--- config.mk ---
export PLATFORM = asap7
export DESIGN_NAME = ram_stream_loader
export DESIGN_NICKNAME = d
export VERILOG_FILES = /design/src/rtl/ram_stream_loader.sv
export SDC_FILE = /design/constraint.sdc
export NUM_CORES = 1
export LEC_CHECK = 0
export BUFFER_PORTS_ARGS = -buffer_cell BUFx3_ASAP7_75t_R
export CAP_MARGIN = 20
export CORE_UTILIZATION = 32
export CORNER = TC
export DETAILED_ROUTE_END_ITERATION = 10
export GPL_TIMING_DRIVEN = 0
export PLACE_DENSITY_LB_ADDON = 0.12
export SLEW_MARGIN = 10
export SYNTH_ARGS = -nofsm -noshare
export SYNTH_HDL_FRONTEND = slang
export SYNTH_SLANG_ARGS = --single-unit
--- constraint.sdc ---
# times in ps, capacitances in fF
create_clock -name i_CLK -period 360 [get_ports i_CLK]
set_input_delay 108 -clock i_CLK [delete_from_list [all_inputs] [get_ports i_CLK]]
set_output_delay 108 -clock i_CLK [all_outputs]
set_load 3 [all_outputs]
--- src/rtl/ram_stream_loader.sv ---
// ram_stream_loader
// Purpose : write-side initiator for the single-port RAM; packs a big-endian
//           byte stream into 16-bit words written to auto-incrementing
//           addresses starting at a base.
// Latency : one word per 3 cycles minimum (HI, LO, WRITE), or 5 with read-back verify.
// Backpressure: o_Byte_Ready is high only while waiting for a high or low byte;
//           the loader stalls indefinitely on a missing byte.
// Optional feature: define LOADER_VERIFY_EN to read back and compare each word.
// Ports:
//   i_CLK, i_RST                      clock, asynchronous active-high reset
//   i_Start, i_Base_Address, i_Length load request (sampled only in IDLE)
//   i_Byte, i_Byte_Valid, o_Byte_Ready byte stream handshake
//   o_RAM_Address/_Data/_Write_EN     registered RAM write port
//   i_RAM_Data                        RAM read data (1-cycle registered read)
//   o_Busy, o_Done, o_Word_Count, o_Error  status
module ram_stream_loader #(
  parameter int DEPTH = 2**14,
  parameter int WIDTH = 16,
  localparam int AW   = $clog2(DEPTH)
) (
  input  logic             i_CLK,
  input  logic             i_RST,
  input  logic             i_Start,
  input  logic [AW-1:0]    i_Base_Address,
  input  logic [AW:0]      i_Length,
  input  logic [7:0]       i_Byte,
  input  logic             i_Byte_Valid,
  output logic             o_Byte_Ready,
  output logic [AW-1:0]    o_RAM_Address,
  output logic [WIDTH-1:0] o_RAM_Data,
  output logic             o_RAM_Write_EN,
  input  logic [WIDTH-1:0] i_RAM_Data,
  output logic             o_Busy,
  output logic             o_Done,
  output logic [AW:0]      o_Word_Count,
  output logic             o_Error
);

`ifdef LOADER_VERIFY_EN
  typedef enum logic [2:0] {
    S_IDLE, S_HI, S_LO, S_WRITE, S_VRD, S_VCMP, S_DONE
  } state_t;
`else
  typedef enum logic [2:0] {
    S_IDLE, S_HI, S_LO, S_WRITE, S_DONE
  } state_t;
`endif

  state_t           r_State;
  logic [7:0]       r_Hi_Byte;
  logic [AW-1:0]    r_Cur_Addr;
  logic [AW:0]      r_Length;
  logic [AW:0]      r_Count;
  logic [AW-1:0]    r_RAM_Address;
  logic [WIDTH-1:0] r_RAM_Data;
  logic             r_RAM_Write_EN;
  logic             r_Done;

  logic             w_Byte_Take;
  logic [AW:0]      w_Count_Next;
  logic [AW-1:0]    w_Addr_Next;
  logic             w_Last_Word;

  assign o_Byte_Ready = (r_State == S_HI) || (r_State == S_LO);
  assign w_Byte_Take  = i_Byte_Valid && o_Byte_Ready;
  assign w_Count_Next = r_Count + 1'b1;
  assign w_Last_Word  = (w_Count_Next == r_Length);
  // Explicit wrap so a non-power-of-two DEPTH still stays in range.
  assign w_Addr_Next  = (r_Cur_Addr == AW'(DEPTH - 1)) ? '0 : r_Cur_Addr + 1'b1;

  assign o_RAM_Address  = r_RAM_Address;
  assign o_RAM_Data     = r_RAM_Data;
  assign o_RAM_Write_EN = r_RAM_Write_EN;
  assign o_Busy         = (r_State != S_IDLE);
  assign o_Done         = r_Done;
  assign o_Word_Count   = r_Count;

`ifdef LOADER_VERIFY_EN
  logic r_Error;
  assign o_Error = r_Error;
`else
  assign o_Error = 1'b0;
  logic w_unused_ram_data;
  assign w_unused_ram_data = ^i_RAM_Data;
`endif

  always_ff @(posedge i_CLK or posedge i_RST) begin
    if (i_RST) begin
      r_State        <= S_IDLE;
      r_Hi_Byte      <= '0;
      r_Cur_Addr     <= '0;
      r_Length       <= '0;
      r_Count        <= '0;
      r_RAM_Address  <= '0;
      r_RAM_Data     <= '0;
      r_RAM_Write_EN <= 1'b0;
      r_Done         <= 1'b0;
`ifdef LOADER_VERIFY_EN
      r_Error        <= 1'b0;
`endif
    end else begin
      // Strobes are set only on entry to their state, so they last one cycle.
      r_RAM_Write_EN <= 1'b0;
      r_Done         <= 1'b0;
      case (r_State)
        S_IDLE: begin
          if (i_Start) begin
            r_Cur_Addr <= i_Base_Address;
            r_Length   <= i_Length;
            r_Count    <= '0;
`ifdef LOADER_VERIFY_EN
            r_Error    <= 1'b0;
`endif
            if (i_Length == '0) begin
              r_State <= S_DONE;
              r_Done  <= 1'b1;
            end else begin
              r_State <= S_HI;
            end
          end
        end
        S_HI: begin
          if (w_Byte_Take) begin
            r_Hi_Byte <= i_Byte;
            r_State   <= S_LO;
          end
        end
        S_LO: begin
          if (w_Byte_Take) begin
            r_RAM_Address  <= r_Cur_Addr;
            r_RAM_Data     <= {r_Hi_Byte, i_Byte};
            r_RAM_Write_EN <= 1'b1;
            r_State        <= S_WRITE;
          end
        end
        S_WRITE: begin
`ifdef LOADER_VERIFY_EN
          r_State <= S_VRD;
`else
          r_Count    <= w_Count_Next;
          r_Cur_Addr <= w_Addr_Next;
          if (w_Last_Word) begin
            r_State <= S_DONE;
            r_Done  <= 1'b1;
          end else begin
            r_State <= S_HI;
          end
`endif
        end
`ifdef LOADER_VERIFY_EN
        // Address is held on o_RAM_Address; the RAM captures the read here.
        S_VRD: r_State <= S_VCMP;
        S_VCMP: begin
          if (i_RAM_Data != r_RAM_Data) begin
            // Abort: count is left at the last verified word.
            r_Error <= 1'b1;
            r_State <= S_DONE;
            r_Done  <= 1'b1;
          end else begin
            r_Count    <= w_Count_Next;
            r_Cur_Addr <= w_Addr_Next;
            if (w_Last_Word) begin
              r_State <= S_DONE;
              r_Done  <= 1'b1;
            end else begin
              r_State <= S_HI;
            end
          end
        end
`endif
        S_DONE:  r_State <= S_IDLE;
        default: r_State <= S_IDLE;
      endcase
    end
  end

endmodule
--- asap7_excerpts/config.mk ---
# Excerpt of asap7/config.mk
# The design's config.mk overrides what is set with ?=.
export DONT_USE_CELLS          = *x1p*_ASAP7* *xp*_ASAP7*
export DONT_USE_CELLS          += SDF* ICG*
export IO_PLACER_H             ?= M4
export IO_PLACER_V             ?= M5
export PLACE_DENSITY ?= 0.60
export MIN_ROUTING_LAYER       ?= M2
export MIN_CLK_ROUTING_LAYER   ?= M4
export MAX_ROUTING_LAYER       ?= M7
--- asap7_excerpts/tech.lef ---
# Excerpt of asap7/lef/asap7_tech_1x_201209.lef
LAYER M1
  TYPE ROUTING ;
  DIRECTION VERTICAL ;
  PITCH 0.036 ;
  WIDTH 0.018 ;
END M1
LAYER M2
  TYPE ROUTING ;
  DIRECTION HORIZONTAL ;
  WIDTH 0.018 ;
  PITCH 0.045 0.036 ;
END M2
LAYER M3
  TYPE ROUTING ;
  DIRECTION VERTICAL ;
  PITCH 0.036 ;
  WIDTH 0.018 ;
END M3
LAYER M4
  TYPE ROUTING ;
  DIRECTION HORIZONTAL ;
  PITCH 0.048 ;
  WIDTH 0.024 ;
END M4
LAYER M5
  TYPE ROUTING ;
  DIRECTION VERTICAL ;
  PITCH 0.048 ;
  WIDTH 0.024 ;
END M5
LAYER M6
  TYPE ROUTING ;
  DIRECTION HORIZONTAL ;
  PITCH 0.064 ;
  WIDTH 0.032 ;
END M6
LAYER M7
  TYPE ROUTING ;
  DIRECTION VERTICAL ;
  PITCH 0.064 ;
  WIDTH 0.032 ;
  TYPE ROUTING ;
  DIRECTION VERTICAL ;
END M7
# Excerpt of asap7/lef/asap7sc7p5t_28_R_1x_220121a.lef
SITE asap7sc7p5t
  CLASS CORE ;
  SIZE 0.054 BY 0.270 ;
END asap7sc7p5t
--- asap7_excerpts/setRC.tcl ---
# Excerpt of asap7/setRC.tcl
# Resistance in kohm and capacitance in fF, per um of wire. Final timing uses extracted values instead.
set_layer_rc -layer M2 -resistance 4.62311E-02 -capacitance 1.84542E-01
set_layer_rc -layer M3 -resistance 3.63251E-02 -capacitance 1.53955E-01
set_layer_rc -layer M4 -resistance 2.03083E-02 -capacitance 1.89434E-01
set_layer_rc -layer M5 -resistance 1.93005E-02 -capacitance 1.71593E-01
set_layer_rc -layer M6 -resistance 1.18619E-02 -capacitance 1.76146E-01
set_layer_rc -layer M7 -resistance 1.25311E-02 -capacitance 1.47030E-01
set_wire_rc -signal -resistance 3.23151E-02 -capacitance 1.73323E-01
set_wire_rc -clock -resistance 5.13971E-02 -capacitance 1.44549E-01
--- asap7_excerpts/cells.lib ---
/* Parts of the Liberty data used for synthesis and timing (excerpt, values as in the source). It
   holds, for a selection of cell families, the type with the most total area after synthesis (run
   1). It also covers part of the worst setup path after synthesis (run 1). Delay tables are given
   for some arcs of that path. Units and nominal conditions, the same in each file, are given once.
   Everything else is left out. */
/* asap7/lib/NLDM/asap7sc7p5t_INVBUF_RVT_TT_nldm_220122.lib.gz */
library (asap7sc7p5t_INVBUF_RVT_TT_nldm_211120) {
  delay_model : table_lookup;
  capacitive_load_unit (1,ff);
  leakage_power_unit : "1pW";
  time_unit : "1ps";
  voltage_unit : "1V";
  nom_temperature : 25;
  nom_voltage : 0.7;
  operating_conditions (PVT_0P7V_25C) {
    process : 1;
    temperature : 25;
    voltage : 0.7;
  }
  lu_table_template (delay_template_7x7_x1) {
    variable_1 : input_net_transition;
    variable_2 : total_output_net_capacitance;
  }
  cell (BUFx6f_ASAP7_75t_R) {
    area : 0.1458;
    pin (Y) {
      direction : output;
      function : "A";
      timing () {
        related_pin : "A";
        timing_sense : positive_unate;
        timing_type : combinational;
        cell_fall (delay_template_7x7_x1) {
          index_1 ("5, 10, 20, 40, 80, 160, 320");
          index_2 ("2.88, 5.76, 11.52, 23.04, 46.08, 92.16, 184.32");
          values ( \
            "15.8558, 18.1043, 21.8641, 28.5753, 41.4033, 66.7055, 117.228", \
            "17.6858, 19.9362, 23.7036, 30.4251, 43.2495, 68.5685, 119.083", \
            "21.2604, 23.4789, 27.2467, 33.9522, 46.7578, 72.028, 122.543", \
            "27.2737, 29.6023, 33.501, 40.2615, 53.0502, 78.4474, 128.971", \
            "35.5785, 38.1133, 42.1747, 49.1103, 61.9839, 87.2891, 137.748", \
            "46.8189, 49.6562, 54.0969, 61.3466, 74.2953, 99.6163, 150.213", \
            "62.2754, 65.5446, 70.569, 78.3292, 91.6669, 116.761, 167" \
          );
        }
      }
    }
    pin (A) {
      direction : input;
      capacitance : 1.20287;
      rise_capacitance : 1.20169;
      fall_capacitance : 1.20287;
    }
  }
  cell (INVx1_ASAP7_75t_R) {
    area : 0.04374;
    leakage_power () {
      value : 51.1588;
    }
    pin (Y) {
      direction : output;
      function : "!A";
    }
    pin (A) {
      direction : input;
      capacitance : 0.619928;
      rise_capacitance : 0.619928;
      fall_capacitance : 0.619647;
    }
  }
}
/* asap7/lib/NLDM/asap7sc7p5t_OA_RVT_TT_nldm_211120.lib.gz */
library (asap7sc7p5t_OA_RVT_TT_nldm_211120) {
  cell (OA21x2_ASAP7_75t_R) {
    area : 0.10206;
    leakage_power () {
      value : 177.822;
    }
    pin (Y) {
      direction : output;
      function : "(A1 * B) + (A2 * B)";
    }
    pin (A1) {
      direction : input;
      capacitance : 0.554684;
      rise_capacitance : 0.547145;
      fall_capacitance : 0.554684;
    }
    pin (A2) {
      direction : input;
      capacitance : 0.584891;
      rise_capacitance : 0.583924;
      fall_capacitance : 0.584891;
    }
    pin (B) {
      direction : input;
      capacitance : 0.572654;
      rise_capacitance : 0.572654;
      fall_capacitance : 0.565111;
    }
  }
}
/* asap7/lib/NLDM/asap7sc7p5t_SEQ_RVT_TT_nldm_220123.lib */
library (asap7sc7p5t_SEQ_RVT_TT_nldm_220123) {
  cell (DFFASRHQNx1_ASAP7_75t_R) {
    area : 0.37908;
    leakage_power () {
      value : 288.555;
    }
    pin (QN) {
      direction : output;
      function : "IQN";
    }
    pin (CLK) {
      direction : input;
      capacitance : 0.462899;
      rise_capacitance : 0.462899;
      fall_capacitance : 0.461096;
    }
    pin (D) {
      direction : input;
      capacitance : 0.561679;
      rise_capacitance : 0.561679;
      fall_capacitance : 0.558755;
    }
    pin (RESETN) {
      direction : input;
      capacitance : 0.73979;
      rise_capacitance : 0.73979;
      fall_capacitance : 0.737324;
    }
    pin (SETN) {
      direction : input;
      capacitance : 1.07945;
      rise_capacitance : 1.07724;
      fall_capacitance : 1.07945;
    }
    ff (IQN,IQNN) {
      clear : "!SETN";
      clocked_on : "CLK";
      next_state : "!D";
      preset : "!RESETN";
    }
  }
}
/* asap7/lib/NLDM/asap7sc7p5t_SIMPLE_RVT_TT_nldm_211120.lib.gz */
library (asap7sc7p5t_SIMPLE_RVT_TT_nldm_211120) {
  lu_table_template (delay_template_7x7_x1) {
    variable_1 : input_net_transition;
    variable_2 : total_output_net_capacitance;
  }
  cell (NAND2x1_ASAP7_75t_R) {
    area : 0.08748;
    leakage_power () {
      value : 91.2355;
    }
    pin (Y) {
      direction : output;
      function : "(!A) + (!B)";
    }
    pin (A) {
      direction : input;
      capacitance : 0.990183;
      rise_capacitance : 0.990183;
      fall_capacitance : 0.953971;
    }
    pin (B) {
      direction : input;
      capacitance : 0.990331;
      rise_capacitance : 0.988843;
      fall_capacitance : 0.990331;
    }
  }
  cell (OR3x1_ASAP7_75t_R) {
    area : 0.08748;
    pin (Y) {
      direction : output;
      function : "(A) + (B) + (C)";
      timing () {
        related_pin : "B";
        timing_sense : positive_unate;
        timing_type : combinational;
        cell_fall (delay_template_7x7_x1) {
          index_1 ("5, 10, 20, 40, 80, 160, 320");
          index_2 ("0.72, 1.44, 2.88, 5.76, 11.52, 23.04, 46.08");
          values ( \
            "27.4302, 31.0292, 36.947, 47.2419, 66.3424, 103.807, 178.462", \
            "28.5706, 32.1562, 38.094, 48.3869, 67.5059, 104.964, 179.622", \
            "30.9661, 34.5532, 40.4876, 50.7821, 69.9154, 107.366, 182.025", \
            "35.4464, 39.0772, 45.0603, 55.3883, 74.5117, 111.955, 186.613", \
            "42.1911, 46.0072, 52.2006, 62.8343, 82.1971, 119.682, 194.327", \
            "52.2049, 56.285, 62.7755, 73.5906, 93.0974, 131.046, 205.641", \
            "67.7803, 72.1708, 79.2073, 90.3937, 110.074, 147.822, 223.104" \
          );
        }
      }
    }
    pin (A) {
      direction : input;
      capacitance : 0.591509;
      rise_capacitance : 0.591509;
      fall_capacitance : 0.589412;
    }
    pin (B) {
      direction : input;
      capacitance : 0.553062;
      rise_capacitance : 0.541743;
      fall_capacitance : 0.553062;
    }
    pin (C) {
      direction : input;
      capacitance : 0.553348;
      rise_capacitance : 0.540973;
      fall_capacitance : 0.553348;
    }
  }
}
# Use of the excerpt's cells after synthesis (run 1)
# synth_cells_by_type
cell_type,n,total_area_um2
DFFASRHQNx1,87,32.980
OA21x2,63,6.430
NAND2x1,51,4.461
INVx1,74,3.237
OR3x1,14,1.225
BUFx6f,3,0.437
other types (26),184,19.187
total,476,67.957

# Worst setup path after synthesis (run 1), arc by arc
# No wires, ideal clock.
# synth_launch
path_kind,register to register
launch_clk_at_ps,0.0
# synth_path_arcs
cell_type,pins,edge_in_out,in_slew_ps,fanout,output_load_fF,arc_delay_ps
DFFASRHQNx1,CLK -> QN,rise -> fall,0.0,4,3.11,66.5
OR4x1,D -> Y,fall -> fall,39.6,1,1.20,45.6
BUFx6f,A -> Y,fall -> fall,17.8,10,6.63,23.3
OR4x1,C -> Y,fall -> fall,12.3,1,1.20,40.2
BUFx6f,A -> Y,fall -> fall,17.7,10,7.00,23.5
OR5x1,E -> Y,fall -> fall,12.7,2,2.36,56.2
XNOR2x1,A -> Y,fall -> fall,28.2,1,0.47,24.0
OR5x1,D -> Y,fall -> fall,10.8,2,1.11,48.4
OR3x1,B -> Y,fall -> fall,19.1,2,1.92,36.3
AOI21x1,A2 -> Y,fall -> rise,20.1,1,0.56,13.4
# synth_capture
t_arrival_ps,377.6
t_required_ps,335.7
path_slack_ps,-41.9

==> results of run 1 <==
state kept, by name, summed over array words and instances (netlist names):
name / cells
o_RAM_Address: 14
o_Word_Count: 15
r_Cur_Addr: 14
o_Done: 1
o_RAM_Write_EN: 1
o_RAM_Data: 16
r_Hi_Byte: 8
r_Length: 15
r_State: 3
worst max-delay path, stage by stage (launching register included):
cell and delay [ps]:
DFFASRHQNx1 79, OR4x1 52, BUFx6f 26, BUFx6f 19, OR4x1 34, OA211x2 35
AO21x1 22, OR5x1 53, OR3x1 38, AOI21x1 15
metal layers:
| metal | vias to the layer above | wire [µm] | GRT usage |
|---|---|---|---|
| M7 | - | 0 | 0 |
| M6 | 0 | 0 | 0 |
| M5 | 0 | 58 | 0.0255 |
| M4 | 56 | 97 | 0.0193 |
| M3 | 222 | 768 | 0.140 |
| M2 | 2800 | 623 | 0.154 |
| M1 | 1911 | - | - |
cell families after synthesis:
logic type                count (synthesis)  synth area share
and+or+nand+nor                         130             0.175
buffers and inverters                    99            0.0777
DFF                                      87             0.485
AOI/OAI and AO/OA                       136             0.208
xor gates and xnor gates                 22            0.0521
other                                     2           0.00129
placed cells by master, fill, tap and decap left out, types with 11 or more instances in the layout:
master         n
BUFx3        110
AO21x1        36
XNOR2x2       12
OA21x2        63
INVx1         73
OR2x2         19
NAND2x1       51
TIEHIx1       87
BUFx2         22
OR4x1         11
OR3x1         13
DFFASRHQNx1   87
power by group through the flow:
stage	clock, mW	sequential [mW]	combinational, mW
finish	0.193	0.517	0.716
global route	0.205	0.525	0.751
CTS	0.196	0.518	0.717
detailed placement	0	0.534	0.693
global placement	0	0.535	0.685
floorplan	0	0.523	0.535
how the worst min path moves through the flow:
stage / startpoint / end / slack [ps]
2_1_floorplan: r_Cur_Addr[11] / r_Cur_Addr[11] / 61
3_3_place_gp: r_Cur_Addr[11] / r_Cur_Addr[11] / 65
3_5_place_dp: r_Cur_Addr[3] / r_Cur_Addr[3] / 65
4_1_cts: i_RST / o_RAM_Write_EN / 40
5_1_grt: i_RST / o_RAM_Data[7] / 38
6_report: i_RST / o_RAM_Data[7] / 43
metrics by stage:
step                      utilization  std cells  hold slack (ps)
after floorplan                     -        562             61.1
after detailed placement        0.402        759             65.2
after global placement          0.397        757             65.0
after CTS                       0.418        791             40.1
final                           0.421        798             43.1
after global routing            0.421        798             38.3
timing repair:
action / 4_1_cts / 5_1_grt
endpoints found under the setup margin: 6 / 6
setup buffers: 16 / 8
hold buffers: 0 / 0
pin swaps: 10 / 10
gates resized for setup: 2 / 5
hold endpoints to repair: 0 / 0
cell type report:
type	instances	area share
buffer	24	0.0216
clock buffer	12	0.0171
clock inverter	4	0.00483
inverter	74	0.0373
multi-input combinational	288	0.338
sequential	87	0.377
tap	106	0.0353
tie	88	0.0440
timing repair buffer	115	0.125
==> flow_summary.json, run 1 <==
{
  "clockBufferDepth": 2,
  "ys_top_cells_by_count": "87 x DFFASRHQNx1, 74 x INVx1, 63 x OA21x2",
  "p_clk_frac": 0.135,
  "drt_iter0_markers": 129,
  "drc_errors": 0,
  "ys_warn_count": 1,
  "clk_latency_ps": 67,
  "required_ps": 408,
  "totalWireLength_um": 1550,
  "grt_max_degree": 40,
  "netlist_area_um2": 68.0,
  "synthCells": 476,
  "areaGrowthSynthToFinish_pct": 28.9,
  "power_mw": 1.43,
  "synth_cell_types": 32,
  "initial_utilization": 0.327,
  "n_antenna_cell": 0,
  "fill_cells": 1103,
  "routabilityCongestion": 0.523,
  "clock-sinks": 87,
  "wire_per_inst_um": 1.94,
  "grt_util_all_layers": 0.0691,
  "post-synth-top-count-cell": "DFFASRHQNx1",
  "multi_input_area_um2": 29.6,
  "rows": 53,
  "slew_violations": 0,
  "p_sw_mw": 0.532,
  "grt_pass1_wl_um": 2430,
  "cts_max_level": 3,
  "power.leakage_nw": 68.2,
  "maxCapViolCount": 0,
  "post-route-min-period_ps": 393,
  "r2r_slack_ps": -33,
  "drt_first_pass_iters": 4,
  "grt.overflow.total": 0,
  "fin_ws_ps": -32.6,
  "synth_top_area_frac": 0.485,
  "start_kind": "register",
  "post-place-ws_ps": -53.7,
  "path_class": "reg -> reg",
  "tightest_slew_ps": 86.5,
  "combPwrFrac": 0.502,
  "cts_buffers": 9,
  "period_share": 1.09,
  "final_antenna_net_count": 0,
  "worstRegToRegCells": 9,
  "avgSynthCellArea_um2": 0.143,
  "power.density_nw_per_um2": 16300,
  "worstReg2RegStart": "o_Word_Count[0]",
  "synth_area_leader_cell": "DFFASRHQNx1",
  "critPathCapture": "r_State[2]",
  "vias": 4989,
  "ys_seq_area_frac": 0.485,
  "final_nets": 744,
  "run_status": "complete, but fails checks",
  "hold_class": "in -> async",
  "cp_max_fo": 5,
  "ys.flop_type": "DFFASRHQNx1",
  "tns_ps": -94.3,
  "grt_setup_unrepaired": "yes",
  "clk_pin_slew_worst_paths_ps": 28,
  "fp.dieW_um": 16.6,
  "setup_violations": 3,
  "violations": "negative setup slack",
  "r2r-end": "r_State[2]",
  "grt_pass1_vias": 4830,
  "num_io_pins": 107,
  "switching_share": 0.373,
  "vias_per_cell": 6.25,
  "fin_skew_ps": 4.74,
  "fmax_ghz": 2.55,
  "cp.arrival_ps": 440,
  "synthTopCellsByArea": "DFFASRHQNx1 49%, OA21x2 9.5%, NAND2x1 6.6%",
  "async_flop_share": 1.00,
  "tritoncts": "built",
  "core-area_um2": 208,
  "drive_above_1_share": 0.403,
  "slew_headroom": 0.730,
  "endpoint_kind": "register",
  "portBuffers": 89,
  "crit_start": "o_Word_Count[0]",
  "regArea_um2": 33.0,
  "place_hpwl_um": 1130,
  "seqPwrFrac": 0.362,
  "die_y_um": 16.6,
  "stdcell_area_um2": 87.6,
  "die-area_um2": 275,
  "cts_root_buf": "BUFx4",
  "finalHoldViolCount": 0,
  "place_area_um2": 83.5,
  "synth_seq_cells": 87,
  "peakVddDrop_mv": 3.34,
  "p_int_mw": 0.894
}
(Power assumes the default switching activity.)
==> inputs of run 2 (changes only) <==
CTS_CLUSTER_SIZE = 28   (was unset)
MAX_ROUTING_LAYER = M5   (was unset)
==> run 2 against run 1 <==
The run still ends with negative setup slack unresolved. Power hardly changed. Clock skew hardly changed. Critical path depth stayed put. Cell count is 0.13% lower. Utilization hardly changed. Wire length is 0.26% higher. Combinational power hardly changed. Largest cell class unchanged.
==> flow_summary.json, run 2 (synthesis results as in run 1) <==
{
  "tns_ps": -93.4,
  "clock-sinks": 87,
  "drt_first_pass_iters": 3,
  "maxCapViolCount": 0,
  "tritoncts": "built",
  "required_ps": 408,
  "r2r_slack_ps": -32,
  "grt_setup_unrepaired": "yes",
  "grt.overflow.total": 0,
  "start_kind": "register",
  "worstRegToRegCells": 9,
  "period_share": 1.09,
  "cts_root_buf": "BUFx4",
  "power_mw": 1.43,
  "post-route-min-period_ps": 392,
  "setup_violations": 3,
  "place_hpwl_um": 1130,
  "r2r-end": "r_State[2]",
  "finalHoldViolCount": 0,
  "path_cells": "OR4x1 > BUFx6f > BUFx6f > OR4x1 > OA211x2 > AO21x1 > OR5x1 > OR3x1 > AOI21x1",
  "routabilityCongestion": 0.562,
  "final_cell_mix": "109 x BUFx3, 87 x DFFASRHQNx1, 87 x TIEHIx1, 73 x INVx1, 63 x OA21x2",
  "vias_per_cell": 6.28,
  "hold_class": "in -> async",
  "cp_max_fo": 5,
  "vias": 5008,
  "drc_errors": 0,
  "seqPwrFrac": 0.362,
  "path_class": "reg -> reg",
  "peakVddDrop_mv": 3.35,
  "final_common_cell": "BUFx3",
  "num_io_pins": 107,
  "cts_max_level": 3,
  "cpLargestDelayFamily": "simple AND/OR/NAND/NOR gates",
  "critPathSlowestCell": "DFFASRHQNx1",
  "fin_skew_ps": 4.72,
  "tightest_slew_ps": 86.4,
  "final_antenna_net_count": 0,
  "clockBufferDepth": 2,
  "grt_max_degree": 40,
  "fill_cells": 1103,
  "p_clk_frac": 0.136,
  "areaGrowthSynthToFinish_pct": 28.7,
  "largest_register_ffs": 16,
  "grt_pass1_wl_um": 2430,
  "rows": 53,
  "drt_iter0_markers": 122,
  "initial_utilization": 0.327,
  "fp.dieW_um": 16.6,
  "die_y_um": 16.6,
  "slew_violations": 0,
  "slew_headroom": 0.730,
  "p_int_mw": 0.893,
  "cts_buffers": 9,
  "slowest_delay_ps": 79,
  "core-area_um2": 208,
  "crit_buf_inv": 2,
  "fmax_ghz": 2.55,
  "fin_ws_ps": -32.2,
  "combPwrFrac": 0.502,
  "violations": "negative setup slack",
  "hold_buffers": 0,
  "p_sw_mw": 0.533,
  "drive_above_1_share": 0.402,
  "n_antenna_cell": 0,
  "clk_latency_ps": 67,
  "totalWireLength_um": 1550,
  "grt_util_all_layers": 0.0897,
  "run_status": "complete, but fails checks",
  "grt_pass1_vias": 4834,
  "clk_pin_slew_worst_paths_ps": 29,
  "final_nets": 743,
  "portBuffers": 89,
  "worstReg2RegStart": "o_Word_Count[0]",
  "switching_share": 0.374,
  "fin_util": 0.421,
  "power.density_nw_per_um2": 16300,
  "die-area_um2": 275,
  "wire_per_inst_um": 1.95,
  "endpoint_kind": "register",
  "cp.arrival_ps": 440,
  "power.leakage_nw": 68.0
}
==> run 2: cell count changes in the layout (fill, tap and decap cells not counted), sizes merged <==
cell,previous run,this run
BUF,151,150
==> run 2: layout make-up <==
cell class	count	area, µm²	area share
sequential	87	33.0	0.377
multi-input combinational	288	29.6	0.339
inverter	74	3.27	0.0373
clock inverter	4	0.423	0.00483
tie	88	3.85	0.0440
buffer	24	1.90	0.0217
timing repair buffer	114	10.8	0.124
clock buffer	12	1.50	0.0172
tap	106	3.09	0.0353
==> run 2: worst max-delay path by stage <==
stage / start / endpoint / cells after the start
2_1_floorplan: o_Word_Count[3] / o_Done / 9
3_3_place_gp: i_RST / o_RAM_Address[12] / 2
3_5_place_dp: o_Word_Count[1] / o_Done / 9
4_1_cts: o_Word_Count[0] / o_Done / 9
5_1_grt: o_Word_Count[4] / o_Done / 9
6_report: o_Word_Count[0] / r_State[2] / 9
==> run 2: repair_timing <==
item                                    CTS  global route
setup buffers                            16             7
gates resized for setup                   2             5
endpoints found under the setup margin    6             6
hold endpoints to repair                  0             0
cloned                                    0             0
pin swaps                                10            10
==> run 2: per-layer routing <==
| layer | global-route usage | up-vias | routed length [µm] |
|---|---|---|---|
| M1 | - | 1909 | - |
| M5 | 0.0252 | 0 | 56 |
| M7 | - | - | 0 |
| M2 | 0.155 | 2825 | 637 |
| M6 | - | 0 | 0 |
| M3 | 0.140 | 216 | 768 |
| M4 | 0.0169 | 58 | 88 |
==> run 2: power by group through the flow <==
stage | sequential, mW | combinational [mW] | clock [mW]
after floorplan | 0.523 | 0.535 | 0
after global routing | 0.525 | 0.751 | 0.205
after detailed placement | 0.534 | 0.693 | 0
final | 0.517 | 0.716 | 0.193
after CTS | 0.518 | 0.717 | 0.196
after global placement | 0.535 | 0.685 | 0
==> run 2: metrics by stage <==
stage	instances	hold slack (ps)	instance area [µm²]	worst slack [ps]
floorplan	562	61.1	71.7	-34.1
global placement	757	65.0	82.6	-68.1
detailed placement	759	65.2	83.5	-53.8
CTS	791	40.1	86.9	-46.5
global route	797	38.5	87.5	-38.9
finish	797	43.0	87.5	-32.2
==> inputs of run 3 (changes only) <==
RECOVER_POWER = 25   (was unset)
==> run 3 against run 2 <==
The run still ends with negative setup slack unresolved. Wire length barely moved. Register-to-register slack barely moved. Non-clock buffer count did not move. Largest power group unchanged. Critical path type unchanged. Highest routed layer unchanged. Final area fell by 0.88%. Sequential cell count did not move.
==> flow_summary.json, run 3 (synthesis results as in run 1) <==
{
  "die_y_um": 16.6,
  "stdcell_area_um2": 86.7,
  "finalHoldViolCount": 0,
  "hold_class": "in -> reg",
  "power.density_nw_per_um2": 16400,
  "drt_iter0_markers": 118,
  "cp.arrival_ps": 440,
  "fin_skew_ps": 4.65,
  "post-place-ws_ps": -53.8,
  "grt.overflow.total": 0,
  "peakVddDrop_mv": 3.35,
  "tns_ps": -92.6,
  "clk_pin_slew_worst_paths_ps": 29,
  "place_area_um2": 83.5,
  "grt_max_degree": 40,
  "final_antenna_net_count": 0,
  "slowest_delay_ps": 79,
  "slew_violations": 0,
  "endpoint_kind": "register",
  "place_hpwl_um": 1130,
  "routabilityCongestion": 0.562,
  "cts_root_buf": "BUFx4",
  "totalWireLength_um": 1550,
  "path_cells": "OR4x1 > BUFx6f > BUFx6f > OR4x1 > OA211x2 > AO21x1 > OR5x1 > OR3x1 > AOI21x1",
  "rows": 53,
  "wire_per_inst_um": 1.95,
  "fp.dieW_um": 16.6,
  "grt_util_all_layers": 0.0897,
  "clock-sinks": 87,
  "drive_above_1_share": 0.401,
  "largest_register_ffs": 16,
  "final_cell_mix": "108 x BUFx3, 87 x DFFASRHQNx1, 87 x TIEHIx1, 74 x INVx1, 63 x OA21x2",
  "post-route-min-period_ps": 392,
  "cts_max_level": 3,
  "grt_setup_unrepaired": "yes",
  "path_class": "reg -> reg",
  "tritoncts": "built",
  "drt_first_pass_iters": 3,
  "final_common_cell": "BUFx3",
  "fin_ws_ps": -31.9,
  "final_nets": 743,
  "hold_buffers": 0,
  "clk_latency_ps": 67,
  "die-area_um2": 275,
  "cp_max_fo": 5,
  "drc_errors": 0,
  "vias": 5000,
  "vias_per_cell": 6.27,
  "cts_buffers": 9,
  "num_io_pins": 107,
  "grt_pass1_wl_um": 2430,
  "grt_pass1_vias": 4834,
  "portBuffers": 89,
  "fmax_ghz": 2.55,
  "clockBufferDepth": 2,
  "areaGrowthSynthToFinish_pct": 27.6,
  "required_ps": 408,
  "maxCapViolCount": 0,
  "run_status": "complete, but fails checks",
  "tightest_slew_ps": 185,
  "period_share": 1.09,
  "power_mw": 1.42,
  "critPathSlowestCell": "DFFASRHQNx1",
  "violations": "negative setup slack",
  "slew_headroom": 0.421,
  "start_kind": "register",
  "core-area_um2": 208,
  "setup_violations": 3,
  "power.leakage_nw": 66.6,
  "initial_utilization": 0.327,
  "n_antenna_cell": 0,
  "holdWs_ps": 56.8
}
## run 3: cell count changes in the layout (fill, tap and decap cells not counted)
cell | previous run | this run
BUFx3 | 109 | 108
BUFx24 | 2 | 0
BUFx2 | 22 | 25
INVx1 | 73 | 74
INVx3 | 1 | 0
## run 3: critical path: cells and delay by family, from the launching register on
kind	cells	cell delay, ps
AOI/OAI and AO/OA	3	72
buffers and inverters	2	43
DFF	1	79
and+or+nand+nor	4	176
## run 3: final timing paths
kind                                   startpoint             end  slack [ps]  depth (start not counted)
worst max-delay path              o_Word_Count[0]      r_State[2]         -32                          9
worst min-delay path            i_Base_Address[5]   r_Cur_Addr[5]          57                          2
worst max register to register    o_Word_Count[0]      r_State[2]         -32                          9
worst min register to register     r_Cur_Addr[11]  r_Cur_Addr[11]          65                          1
max in group asynchronous                   i_RST   r_Cur_Addr[7]         159                          3
min in group asynchronous                   i_RST   o_RAM_Data[7]          61                          2
## run 3: repair_timing
action	4_1_cts	5_1_grt
gates resized for setup	2	5
setup buffers	16	7
gates cloned	0	0
setup endpoints to repair	6	6
pin swaps	10	10
## run 3: metrics by stage
stage,util,cells
after floorplan,-,562
after global placement,0.397,757
after detailed placement,0.402,759
after CTS,0.418,791
after global routing,0.417,797
final,0.417,797
## run 3: per-layer routing
metal	GRT usage	vias up	wire length [µm]
M4	0.0169	58	86
M6	-	0	0
M5	0.0252	0	56
M3	0.140	214	767
M1	-	1909	-
M7	-	-	0
M2	0.155	2819	641
## run 3: layout make-up
class	instances	area (µm²)
flip-flops and latches	87	33.0
repair buffers	114	10.1
fillers	1111	121
clock inverters	4	0.423
well taps	106	3.09
tie cells	88	3.85
clock buffers	12	1.50
inverters	74	3.24
plain buffers	24	1.90
multi-input cells	288	29.6
## run 3: power by group
| group | internal (mW) | switching, mW | total [mW] | leakage, nW |
|---|---|---|---|---|
| registers | 0.434 | 0.0831 | 0.517 | 15.4 |
| logic | 0.372 | 0.341 | 0.714 | 48.8 |
| clock network | 0.0847 | 0.109 | 0.193 | 2.46 |
| total | 0.891 | 0.533 | 1.42 | 66.6 |
